--- src/rtl/uart_receiver.sv ---
// -----------------------------------------------------------------------------
// uart_receiver
//   Serial-to-parallel UART receiver. Frame: 1 start bit (0), 8 data bits
//   LSB first, 1 or 2 stop bits (1); the line idles high. The line is
//   synchronised, each bit is sampled mid-period, and the received byte is
//   offered on a valid/ready handshake. Framing and overrun errors are
//   reported as sticky flags.
//
// Parameters
//   CLKS_PER_BIT  clk cycles per serial bit (4 or more)
//
// Ports
//   clk          in   system clock, rising edge
//   rst          in   synchronous, active-high reset
//   serial_in    in   asynchronous serial line
//   stop_2       in   1 = two stop bits expected (latched at start acceptance)
//   rx_ready     in   consumer takes data_out when high with byte_valid
//   err_clr      in   one-cycle pulse, clears both sticky error flags
//   data_out     out  last received byte
//   byte_valid   out  data_out holds an unconsumed byte
//   framing_err  out  sticky, a stop bit was sampled 0
//   overrun_err  out  sticky, a byte completed while the previous was unconsumed
//   busy         out  high in every state except IDLE
//   bit_cnt_out  out  data bits received in the current frame (0..8)
// -----------------------------------------------------------------------------
module uart_receiver #(
  parameter int CLKS_PER_BIT = 16
) (
  input  logic       clk,
  input  logic       rst,
  input  logic       serial_in,
  input  logic       stop_2,
  input  logic       rx_ready,
  input  logic       err_clr,
  output logic [7:0] data_out,
  output logic       byte_valid,
  output logic       framing_err,
  output logic       overrun_err,
  output logic       busy,
  output logic [3:0] bit_cnt_out
);

  localparam int CNT_W = $clog2(CLKS_PER_BIT);
  localparam logic [CNT_W-1:0] HALF_LAST = CNT_W'(CLKS_PER_BIT / 2 - 1);
  localparam logic [CNT_W-1:0] BIT_LAST  = CNT_W'(CLKS_PER_BIT - 1);

  typedef enum logic [2:0] {
    IDLE,
    START,
    DATA,
    STOP1,
    STOP2
  } state_t;

  state_t           state;
  logic             sync1;
  logic             rx_s;
  logic             rx_prev;
  logic [CNT_W-1:0] cnt;
  logic [7:0]       shift;
  logic             stop2_q;

  logic fall;
  logic bit_tick;
  logic in_stop;
  logic complete;
  logic stop_bad;

  assign fall     = rx_prev & ~rx_s;
  assign bit_tick = (cnt == BIT_LAST);
  assign in_stop  = (state == STOP1) || (state == STOP2);
  // A good stop bit ends the frame unless a second stop bit is still due.
  assign complete = bit_tick && rx_s &&
                    ((state == STOP2) || ((state == STOP1) && !stop2_q));
  assign stop_bad = bit_tick && !rx_s && in_stop;

  // NOTE: every register here is assigned with <= so all of them update from
  // the same pre-edge values; later assignments in the block override earlier
  // ones, which is how "set wins over clear" is expressed below.
  always_ff @(posedge clk) begin
    if (rst) begin
      state       <= IDLE;
      sync1       <= 1'b1;
      rx_s        <= 1'b1;
      rx_prev     <= 1'b1;
      cnt         <= '0;
      shift       <= '0;
      stop2_q     <= 1'b0;
      data_out    <= '0;
      byte_valid  <= 1'b0;
      framing_err <= 1'b0;
      overrun_err <= 1'b0;
      busy        <= 1'b0;
      bit_cnt_out <= '0;
    end else begin
      sync1   <= serial_in;
      rx_s    <= sync1;
      rx_prev <= rx_s;

      if (err_clr) begin
        framing_err <= 1'b0;
        overrun_err <= 1'b0;
      end

      if (byte_valid && rx_ready) begin
        byte_valid <= 1'b0;
      end

      if (complete) begin
        if (byte_valid && !rx_ready) begin
          overrun_err <= 1'b1;
        end else begin
          data_out   <= shift;
          byte_valid <= 1'b1;
        end
      end

      if (stop_bad) begin
        framing_err <= 1'b1;
      end

      case (state)
        IDLE: begin
          if (fall) begin
            cnt     <= '0;
            stop2_q <= stop_2;
            state   <= START;
            busy    <= 1'b1;
          end
        end

        START: begin
          if (cnt == HALF_LAST) begin
            cnt <= '0;
            if (!rx_s) begin
              bit_cnt_out <= '0;
              state       <= DATA;
            end else begin
              // Line back high at mid start bit: treat as a glitch.
              state <= IDLE;
              busy  <= 1'b0;
            end
          end else begin
            cnt <= cnt + CNT_W'(1);
          end
        end

        DATA: begin
          if (bit_tick) begin
            cnt         <= '0;
            shift       <= {rx_s, shift[7:1]};
            bit_cnt_out <= bit_cnt_out + 4'd1;
            if (bit_cnt_out == 4'd7) begin
              state <= STOP1;
            end
          end else begin
            cnt <= cnt + CNT_W'(1);
          end
        end

        STOP1: begin
          if (bit_tick) begin
            cnt <= '0;
            if (rx_s && stop2_q) begin
              state <= STOP2;
            end else begin
              state <= IDLE;
              busy  <= 1'b0;
            end
          end else begin
            cnt <= cnt + CNT_W'(1);
          end
        end

        STOP2: begin
          if (bit_tick) begin
            cnt   <= '0;
            state <= IDLE;
            busy  <= 1'b0;
          end else begin
            cnt <= cnt + CNT_W'(1);
          end
        end

        default: begin
          state <= IDLE;
          busy  <= 1'b0;
        end
      endcase
    end
  end

endmodule
--- config.mk ---
export PLATFORM = ihp-sg13g2
export DESIGN_NAME = uart_receiver
export DESIGN_NICKNAME = d
export VERILOG_FILES = /design/src/rtl/uart_receiver.sv
export SDC_FILE = /design/constraint.sdc
export NUM_CORES = 1
export LEC_CHECK = 0
export ABC_AREA = 1
export BUFFER_PORTS_ARGS = -buffer_cell sg13g2_buf_2
export CAP_MARGIN = 20
export CORE_MARGIN = 20
export CORE_UTILIZATION = 46
export CTS_BUF_LIST = sg13g2_buf_4 sg13g2_buf_8 sg13g2_buf_16
export DETAILED_ROUTE_END_ITERATION = 10
export GPL_TIMING_DRIVEN = 0
export PLACE_DENSITY = 0.72
export SETUP_SLACK_MARGIN = 0.02
export SLEW_MARGIN = 20
export SYNTH_ARGS = -nofsm -noshare
export SYNTH_HDL_FRONTEND = slang
export SYNTH_SLANG_ARGS = --single-unit
--- constraint.sdc ---
create_clock -name clk -period 1 [get_ports clk]
set_input_delay 0.25 -clock clk [delete_from_list [all_inputs] [get_ports clk]]
set_output_delay 0.25 -clock clk [all_outputs]
set_load 0.005 [all_outputs]
# Word level (Yosys, flattened, before mapping)
# Index checks and enable logic that the tools add are counted.
dict set report totals {
  inputBits 6
  mem_bits_ro 0
  n_memories 0
  latch_bits 0
  ram_bits 0
  regBits 35
  elab_cells 92
  out_inout_bits 16
}
dict set report op_classes {
  n_reduce_logical 25
  mux 32
  n_eq_ne 16
  bitwise 4
  div_mod_pow 0
  shift 0
  mul 0
  n_addsub 2
  magnitude_cmp 0
}
# op n
set op_table {}
lappend op_table {{two-way mux 4 bit} 6}
lappend op_table {{two-way mux 3 bit} 7}
lappend op_table {{!= test 2 bit, second input constant} 9}
lappend op_table {{case mux 3 bit (5 select lines)} 1}
lappend op_table {{two-way mux 1 bit} 14}
lappend op_table {{case mux 4 bit (3 select lines)} 1}
lappend op_table {{adder 4 x 1 -> 4 bit, second input constant} 2}
lappend op_table {{equality test 4 x 3 -> 1 bit, second input constant} 2}
lappend op_table {{logical AND 1 bit} 8}
lappend op_table {{case mux 4 bit (2 select lines)} 1}
lappend op_table {{AND reduction 2 bit} 4}
lappend op_table {{AND reduction 7 bit} 1}
lappend op_table {{equality test 3 x 2 -> 1 bit, second input constant} 2}
lappend op_table {{AND reduction 6 bit} 1}
lappend op_table {{case mux 1 bit (5 select lines)} 1}
lappend op_table {{equality test 4 bit, second input constant} 1}
lappend op_table {{AND reduction 4 bit} 1}
lappend op_table {{nonzero test 2 bit} 2}
lappend op_table {{equality test 3 x 1 -> 1 bit, second input constant} 1}
lappend op_table {{equality test 3 bit, second input constant} 1}
lappend op_table {{logical NOT 1 bit} 3}
lappend op_table {{logical NOT 3 bit} 1}
lappend op_table {{NOT 1 bit} 3}
lappend op_table {{nonzero test 3 bit} 1}
lappend op_table {{other kinds (4)} 5}

# Depth between registers and ports, before layout
# Gate-level depths: netlist of the first run.
dict set report logic_depth {
  depth_word 5
  mapped_depth 9
  mapped_depth_nobuf 9
}

# Least setup slack after synthesis of the first run
# Ideal clock, no wire load.
dict set report synth_timing {
  path_kind {register to register}
  from {register cnt[0]}
  to {register data_out[2]}
  path_buffers 0
  setup_slack_ns -0.061
  arrival_ns 0.940
  synth_period_minus_slack_ns 1.061
  setup_time_ns 0.121
  required_ns 0.879
  stages_incl_launch_ff 9
  path_cell_list {dfrbpq_1 -> nand2_2 -> nor3_2 -> nand2_2 -> nor3_2 -> inv_2 -> nor2b_2 -> nor2_1 -> nor2_1}
}
dict set report synth_via {
  elab_chain_cells 4
}
# element line
set synth_lines {}
lappend synth_lines {{from (decl)} 59} ;# logic [CNT_W-1:0] cnt;
lappend synth_lines {{from (signal assigned)} 144} ;# cnt <= cnt + CNT_W'(1);
lappend synth_lines {{from (signal assigned)} 157} ;# cnt <= cnt + CNT_W'(1);
lappend synth_lines {{from (signal assigned)} 171} ;# cnt <= cnt + CNT_W'(1);
lappend synth_lines {{equality test 4 bit} 70} ;# assign bit_tick = (cnt == BIT_LAST);
lappend synth_lines {{logical AND 1 bit (2 in series)} 73} ;# assign complete = bit_tick && rx_s &&
lappend synth_lines {{AND reduction 2 bit (no source line)} n/a}
lappend synth_lines {{to (signal assigned)} 113} ;# data_out <= shift;
lappend synth_lines {{to (decl)} 35} ;# output logic [7:0] data_out,
# Every way passes these cells.
# A chain may end at the register's enable or synchronous reset.

# Final worst setup path of the first run
dict set report layout_timing {
  from {register state[2]}
  to {register data_out[7]}
}
dict set report layout_via {
  elab_chain_cells 5
  elab_cells_between_ends 6
  cone_classes {eq/ne (2); reduce/logical (4)}
}
# element line
set layout_lines {}
lappend layout_lines {{from (decl)} 55} ;# state_t state;
lappend layout_lines {{from (signal assigned)} 82} ;# state <= IDLE;
lappend layout_lines {{from (signal assigned)} 127} ;# state <= START;
lappend layout_lines {{from (signal assigned)} 137} ;# state <= DATA;
lappend layout_lines {{equality test 3 x 2 -> 1 bit} 74} ;# ((state == STOP2) || ((state == STOP1) && !stop2_q));
lappend layout_lines {{logical AND 1 bit} 74}
lappend layout_lines {{logical OR 1 bit (*)} 74}
lappend layout_lines {{logical AND 1 bit (*)} 73}
lappend layout_lines {{AND reduction 2 bit (no source line) (*)} n/a}
# Mark *: on every way between the ends. The rest lies on a longest branch, timed or not.

==> results of run 1 <==
-- sequential cells by signal, summed over array words and instances (netlist names), 3 cells and up --
signal       cells
cnt              4
state            3
data_out         8
bit_cnt_out      4
shift            8
-- through the flow --
| step | power [mW] | instance area, µm² | hold slack [ns] | cells |
|---|---|---|---|---|
| after detailed placement | 2.54 | 3610 | 0.267 | 271 |
| final | 3.80 | 4630 | 0.183 | 336 |
| after global placement | 2.53 | 3570 | 0.255 | 266 |
| after floorplan | 2.43 | 3390 | 0.253 | 246 |
| after global routing | 3.96 | 4630 | 0.159 | 336 |
| after CTS | 3.43 | 4280 | 0.175 | 323 |
-- synth_stat cells --
| master | n |
|---|---|
| buf_2 | 1 |
| nand2_1 | 29 |
| nor3_2 | 3 |
| nand2b_1 | 4 |
| nor2b_1 | 2 |
| buf_1 | 4 |
| tiehi | 1 |
| o21ai_1 | 15 |
| nand2_2 | 2 |
| inv_2 | 4 |
| inv_1 | 25 |
| dfrbpq_1 | 35 |
| a21oi_1 | 25 |
| nand4_1 | 1 |
| nor2_1 | 34 |
| nor3_1 | 12 |
| nor2_2 | 1 |
| nand3_1 | 13 |
| nor2b_2 | 1 |
-- worst min-delay path by stage --
stage / start / depth (start not counted) / to / slack, ns
finish: serial_in / 2 / sync1 / 0.18
global route: serial_in / 2 / sync1 / 0.16
detailed placement: sync1 / 1 / rx_s / 0.27
CTS: serial_in / 2 / sync1 / 0.17
global placement: sync1 / 1 / rx_s / 0.25
floorplan: sync1 / 1 / rx_s / 0.25
-- timing repair --
action	4_1_cts	5_1_grt
setup buffers	41	20
pin swaps	26	32
hold buffers	0	0
setup endpoints to repair	27	30
cloned	0	0
resized for setup	48	52
endpoints found under the hold margin	0	0
-- area by class of cell --
type | count | area share [%]
tie | 35 | 5.49
clock inverter | 6 | 0.706
multi-input combinational | 142 | 31.2
timing repair buffer | 75 | 17.2
sequential | 35 | 37.3
inverter | 29 | 4.08
buffer | 5 | 1.14
clock buffer | 9 | 2.82
-- power breakdown --
part	internal [mW]	switching (mW)
Sequential	2.01	0.0561
Clock	0.348	0.357
Combinational	0.441	0.582
Total	2.80	0.995
-- layer usage --
metal   part of all wire (%)  track usage [%]  vias up
Metal4                   7.7            0.155        3
Metal2                    55             18.0      758
Metal3                    37             8.96       73
Metal1                     -                -      926
Metal5                  0.28                0        -
-- cells by family after synthesis --
| logic type | count (synthesis) | synth area share (%) |
|---|---|---|
| simple gates | 102 | 26.9 |
| flops | 35 | 54.8 |
| other cells | 1 | 0.232 |
| compound gates | 40 | 11.6 |
| buf+inv | 34 | 6.49 |
==> out/qor.txt, run 1 <==
status = complete, but fails checks
failing checks = setup timing
post-route setup slack = -0.171 ns
Hold Crit Class = input pin to flop
crit path max fanout = 8
worst slack, placed = -0.321 ns
drt wl/cell = 21.5 µm
Pwr Density = 821 mW/mm²
max-cap violation count = 0
register area = 0.00173 mm²
PortBufs = 20
largest net degree at the start of global routing = 9
CTS tree = built
worst path cell trace = inv_2 > nand3_1 > nand2_2 > nand2_2 > nor3_2 > buf_8 > inv_8 > nor2b_2 > buf_8 > nor2_1 > nor2_1
share of layout cells above drive strength 1 = 37.5%
family with the most delay on the worst path = simple AND/OR/NAND/NOR gates
Final #Nets = 338
die extent in x = 123 µm
Setup Skew = 0.00936 ns
Lkg Pwr = 147 nW
Setup crit start = state[2]
Rows = 21
DR pass1 iterations = 4
Die Height = 123 µm
WP buf/inv = 4
period utilisation layout = 117%
Critical R2R Capture = data_out[7]
Worst path max stage delay = 0.22 ns
Critical Path Source Type = flop
DRT antenna net count = 0
clock sinks = 35
Worst EP required = 1.11 ns
most frequent cells in the layout = buf_1, tiehi, buf_2
RSZ-0062 raised after global routing = true
global-route wire length before repair = 10800 µm
Die ar. = 0.0150 mm²
setup TNS = -3.05 ns
Metal4 Routed Length = 556 µm
root buf cell = buf_4
Post-Synthesis Cells = 212
Rel. slew slack = 90.3%
Synth top area share = 54.8%
Reg clk slew, reported paths = 0.05 ns
grt ovf = 0
filler instances = 315
Initial Util = 48.1%
Crit path depth = 11
register area share after synthesis = 54.8%
worst slew pin tran = 0.244 ns
Synth Register Bits = 35
Reg-to-Reg Start = state[2]
Final Routed Wirelength = 7240 µm
average cell area after synthesis = 14.8 µm²
Metal2 wire length = 4000 µm
Metal3 Wirelength = 2660 µm
cell count of the worst reg-to-reg path = 11
max frequency = 854 MHz
# diodes = 0
fin util = 71.0%
Worst VDD drop = 11.6 mV
final setup vio count = 27
H-tree Lvls = 3
DR vias/cell = 5.24
WS Path Type = flop to flop
DR DRC count = 0
Cell Area, Synth = 0.00313 mm²
buffer depth of the longest clock path = 2
max-fanout violation count = 0
CP Capture Point = data_out[7]
CP arrival = 1.28 ns
synth warn = 1
GPL Wtd Cong = 0.488
library cells used by synthesis = 19
largest cells by area after synthesis = dfrbpq_1, nor2_1, a21oi_1, nand2_1, inv_1
vias in the first global route = 1710
TritonCTS Buffers = 9
synth-to-layout area growth = 47.8%
fin crit period = 1.17 ns
largest area contributor in the netlist = dfrbpq_1
Reg2Reg Setup Slack = -0.17 ns
initial drt markers = 149
footprint of the multi-input gates = 0.00145 mm²
Slew Limit Fails = 0
initial antenna violation count = 0
tap cells = 0
GR Util All Layers = 6.47%
Clk Latency, worst-skew pair = 0.23 ns
core area = 0.00652 mm²
Top-Level Pins = 22
Worst Setup End Kind = flop
final hold vios = 0
via count = 1760
dpl hpwl = 4000 µm
Slowest cell on crit path = dfrbpq_2
(Power assumes the default switching activity.)
==> inputs of run 2 (changes only) <==
GPL_TIMING_DRIVEN = unset   (was 0)
==> out/qor.txt, run 2 (synthesized netlist as in run 1, its figures left out) <==
status = complete, but fails checks
failing checks = setup timing
Metal3 Wirelength = 2440 µm (-8.2%)
Reg2Reg Setup Slack = -0.07 ns (+0.10 ns)
RSZ-0062 raised after global routing = true
crit path max fanout = 4 (-4)
Final Routed Wirelength = 5640 µm (-22%)
initial drt markers = 73 (-51%)
Pwr Density = 817 mW/mm² (-0.39%)
Critical Path Source Type = flop
most common cell after layout, fill and taps aside = buf_1
Reg-to-Reg Start = cnt[1]
GPL Wtd Cong = 0.494 (+1.2%)
max frequency = 937 MHz (+9.8%)
Worst VDD drop = 6.39 mV (-45%)
DR vias/cell = 4.91 (-6.3%)
Worst Setup End Kind = flop
DR pass1 iterations = 4 (unchanged)
WS Path Type = flop to flop
Regs by FF count = data_out (8), shift (8)
Lkg Pwr = 156 nW (+5.9%)
Design Area, Final = 0.00435 mm² (-5.9%)
root buf cell = buf_4
Hold EP = sync1
Die Height = 123 µm (unchanged)
Rel. slew slack = 92.3% (+2.0 points)
period utilisation layout = 107% (-10 points)
Metal2 wire length = 3110 µm (-22%)
worst slew pin tran = 0.193 ns (-0.0512 ns)
grt ovf = 0 (unchanged)
Hold Crit Class = input pin to flop
drt wl/cell = 17.1 µm (-21%)
largest net degree at the start of global routing = 9 (unchanged)
Slew Limit Fails = 0 (unchanged)
Tot Pwr = 3.56 mW (-6.3%)
Rows = 21 (unchanged)
die extent in x = 123 µm (unchanged)
GR Util All Layers = 5.32% (-1.2 points)
Final #Nets = 331 (-2.1%)
vias in the first global route = 1642 (-4.0%)
share of layout cells above drive strength 1 = 31.2% (-6.3 points)
clock sinks = 35 (unchanged)
post-route setup slack = -0.0673 ns (+0.104 ns)
Die ar. = 0.0150 mm² (unchanged)
cell count of the worst reg-to-reg path = 9 (-2)
final hold vios = 0 (unchanged)
PortBufs = 21 (+5.0%)
final setup vio count = 16 (-41%)
fin crit period = 1.07 ns (-0.104 ns)
max-fanout violation count = 0 (unchanged)
dpl hpwl = 4020 µm (+0.53%)
global-route wire length before repair = 9170 µm (-15%)
DR DRC count = 0 (unchanged)
CTS tree = built
Critical R2R Capture = state[1]
# diodes = 0 (unchanged)
Setup Skew = 0.00801 ns (-0.00135 ns)
buffer depth of the longest clock path = 2 (unchanged)
Reg clk slew, reported paths = 0.04 ns (about the same)
# placed instances = 298 (+10%)
synth-to-layout area growth = 39.0%
most frequent cells in the layout = buf_1, tiehi, inv_1, dfrbpq_1, buf_2
hold path cells = 2 (unchanged)
tap cells = 0 (unchanged)
H-tree Lvls = 3 (unchanged)
Clk Latency, worst-skew pair = 0.22 ns (about the same)
hold-fix buffers at CTS = 0 (unchanged)
CP arrival = 1.16 ns (-0.12 ns)
HP Start = serial_in
Initial Util = 48.1% (unchanged)
DRT antenna net count = 0 (unchanged)
max-cap violation count = 0 (unchanged)
core area = 0.00652 mm² (unchanged)
Top-Level Pins = 22 (unchanged)
Finished Layout Cells = 330 (-1.8%)
placed inst area = 0.00384 mm² (+6.4%)
Worst EP required = 1.09 ns (-0.02 ns)
fin util = 66.8% (-4.2 points)
TritonCTS Buffers = 9 (unchanged)
via count = 1619 (-8.0%)
Metal4 Routed Length = 93 µm (-83%)
initial antenna violation count = 0 (unchanged)
[run 2: timing repair]
item,in CTS,in global routing
setup buffers,15,2
pin swaps,20,17
endpoints found under the setup margin,24,31
gates resized for setup,33,18
[run 2: report_power, final]
group / internal (mW) / switching (mW)
Combinational: 0.339 / 0.474
Sequential: 2.01 / 0.0469
Clock: 0.350 / 0.336
Total: 2.70 / 0.856
[run 2: worst max-delay path: stages (launching register included)]
cell	delay, ns
dfrbpq_2	0.19
nand2_2	0.06
buf_2	0.09
nor2b_2	0.11
nand2_2	0.08
nand2_2	0.04
nand3_1	0.11
nor2_2	0.12
nor2_1	0.06
nor3_1	0.08
[run 2: worst max path at each step]
stage	startpoint	cells past startpoint	to
2_1_floorplan	cnt[3]	8	data_out[2]
3_3_place_gp	state[2]	9	data_out[6]
3_5_place_dp	state[0]	9	bit_cnt_out[1]
4_1_cts	state[2]	10	data_out[1]
5_1_grt	cnt[1]	9	state[2]
6_report	cnt[1]	9	state[1]
[run 2: cell type report]
| class | instances | area (µm²) |
|---|---|---|
| clock inverter | 7 | 38.1 |
| timing repair buffer | 73 | 648 |
| inverter | 29 | 169 |
| clock buffer | 9 | 131 |
| sequential | 35 | 1720 |
| multi-input combinational | 142 | 1390 |
| tie | 35 | 254 |
| fill | 343 | 2160 |
[run 2: per-stage QoR]
stage | hold slack, ns | worst slack (ns) | TNS (ns)
2_1_floorplan | 0.253 | -0.0435 | -0.347
3_3_place_gp | 0.254 | -0.0328 | -0.195
3_5_place_dp | 0.259 | -0.0548 | -0.415
4_1_cts | 0.169 | -0.0491 | -0.410
5_1_grt | 0.155 | -0.174 | -3.07
6_report | 0.181 | -0.0673 | -0.763
[run 2: layer usage]
metal	vias to the layer above	part of all wire [%]	GRT usage (%)
Metal5	-	0	0
Metal4	0	1.6	0
Metal3	25	43	8.89
Metal2	687	55	12.9
Metal1	907	-	-
==> inputs of run 3 (changes only) <==
CORE_UTILIZATION = 50   (was 46)
PLACE_DENSITY = 0.77   (was 0.72)
==> out/qor.txt, run 3 (synthesized netlist as in run 1, its figures left out) <==
status = complete, but fails checks
failing checks = setup timing
CTS tree = built
grt ovf = 0 (unchanged)
PortBufs = 21 (unchanged)
H-tree Lvls = 3 (unchanged)
vias in the first global route = 1692 (+3.0%)
worst slack, placed = -0.0853 ns (-0.0306 ns)
fin util = 74.8% (+8.0 points)
Initial Util = 52.6% (+4.6 points)
period utilisation layout = 117% (+10 points)
Pwr Density = 812 mW/mm² (-0.64%)
hold-fix buffers at CTS = 0 (unchanged)
WS Path Type = flop to flop
root buf cell = buf_4
die extent in x = 119 µm (-2.8%)
buffer depth of the longest clock path = 2 (unchanged)
final hold vios = 0 (unchanged)
post-route setup slack = -0.168 ns (-0.101 ns)
TritonCTS Buffers = 9 (unchanged)
Rows = 20 (-4.8%)
max-fanout violation count = 0 (unchanged)
Final #Nets = 344 (+3.9%)
DR pass1 iterations = 4 (unchanged)
Finished Layout Cells = 343 (+3.9%)
Critical Path Source Type = flop
Top-Level Pins = 22 (unchanged)
max frequency = 856 MHz (-8.7%)
Tot Pwr = 3.61 mW (+1.6%)
placed inst area = 0.00385 mm² (+0.24%)
Setup Skew = 0.00686 ns (-0.00115 ns)
Die ar. = 0.0142 mm² (-5.4%)
DR DRC count = 0 (unchanged)
GR Util All Layers = 5.91% (+0.59 points)
dpl hpwl = 4090 µm (+1.8%)
tap cells = 0 (unchanged)
via count = 1732 (+7.0%)
Slowest cell on crit path = dfrbpq_1
Lkg Pwr = 117 nW (-25%)
worst slew pin tran = 0.232 ns (+0.0395 ns)
clock sinks = 35 (unchanged)
worst hold margin = 0.187 ns (+0.00592 ns)
Slew Limit Fails = 0 (unchanged)
max-cap violation count = 0 (unchanged)
drt wl/cell = 17.5 µm (+2.2%)
share of layout cells above drive strength 1 = 30.0% (-1.2 points)
# diodes = 0 (unchanged)
Regs by FF count = data_out (8), shift (8)
Clk Latency, worst-skew pair = 0.22 ns (about the same)
initial antenna violation count = 0 (unchanged)
most frequent cells in the layout = buf_1, tiehi, buf_2
CP arrival = 1.28 ns (+0.12 ns)
worst path cell trace = nand2_2 > nor3_2 > buf_2 > buf_1 > nor2_1 > nor3_2 > buf_2 > o21ai_1 > nand2_1 > nor2_1
Rel. slew slack = 90.7% (-1.6 points)
crit path max fanout = 3 (-1)
Worst VDD drop = 6.70 mV (+4.8%)
Die Height = 119 µm (-2.8%)
Design Area, Final = 0.00445 mm² (+2.2%)
Final Routed Wirelength = 6000 µm (+6.3%)
WP buf/inv = 3 (+2)
largest net degree at the start of global routing = 9 (unchanged)
RSZ-0062 raised after global routing = true
filler instances = 284 (-17%)
setup TNS = -2.97 ns (-2.20 ns)
# placed instances = 303 (+1.7%)
family with the most delay on the worst path = simple AND/OR/NAND/NOR gates
core area = 0.00595 mm² (-8.7%)
Worst EP required = 1.12 ns (+0.03 ns)
final setup vio count = 30 (+14)
Worst Setup End Kind = flop
synth-to-layout area growth = 42.1%
GPL Wtd Cong = 0.487 (-1.6%)
global-route wire length before repair = 9470 µm (+3.3%)
most common cell after layout, fill and taps aside = buf_1
DR vias/cell = 5.05 (+2.9%)
Reg clk slew, reported paths = 0.04 ns (about the same)
fin crit period = 1.17 ns (+0.101 ns)
initial drt markers = 113 (+55%)
Worst path max stage delay = 0.19 ns (about the same)
Hold Crit Class = input pin to flop
DRT antenna net count = 0 (unchanged)
run 3: worst paths after layout:
check                           depth (start not counted)      start  slack [ns]        endpoint
worst max-delay path                                   10     cnt[1]       -0.17  bit_cnt_out[2]
worst min-delay path                                    2  serial_in        0.19           sync1
worst max register to register                         10     cnt[1]       -0.17  bit_cnt_out[2]
worst min register to register                          1      sync1        0.28            rx_s
run 3: what timing repair did:
item	CTS	global route
gates cloned	0	0
setup endpoints to repair	26	30
gates resized for setup	29	26
setup buffers	12	15
pin swaps	8	16
run 3: area by class of cell:
cell class | instances | area (µm²) | share of cell area (%)
inverters | 29 | 172 | 3.87
clock buffers | 9 | 131 | 2.94
tie cells | 35 | 254 | 5.71
repair buffers | 86 | 749 | 16.8
flip-flops and latches | 35 | 1720 | 38.7
clock inverters | 7 | 38.1 | 0.856
multi-input cells | 142 | 1380 | 31.1
run 3: layer usage:
layer | GRT usage, % | wire length, µm | vias up
Metal1 | - | - | 934
Metal2 | 15.1 | 3240 | 766
Metal3 | 9.27 | 2600 | 28
Metal4 | 0 | 139 | 4
Metal5 | 0 | 21 | -
run 3: power breakdown:
part | switching, mW | internal [mW]
clock | 0.340 | 0.350
combinational | 0.497 | 0.367
sequential | 0.0485 | 2.01
total | 0.886 | 2.73
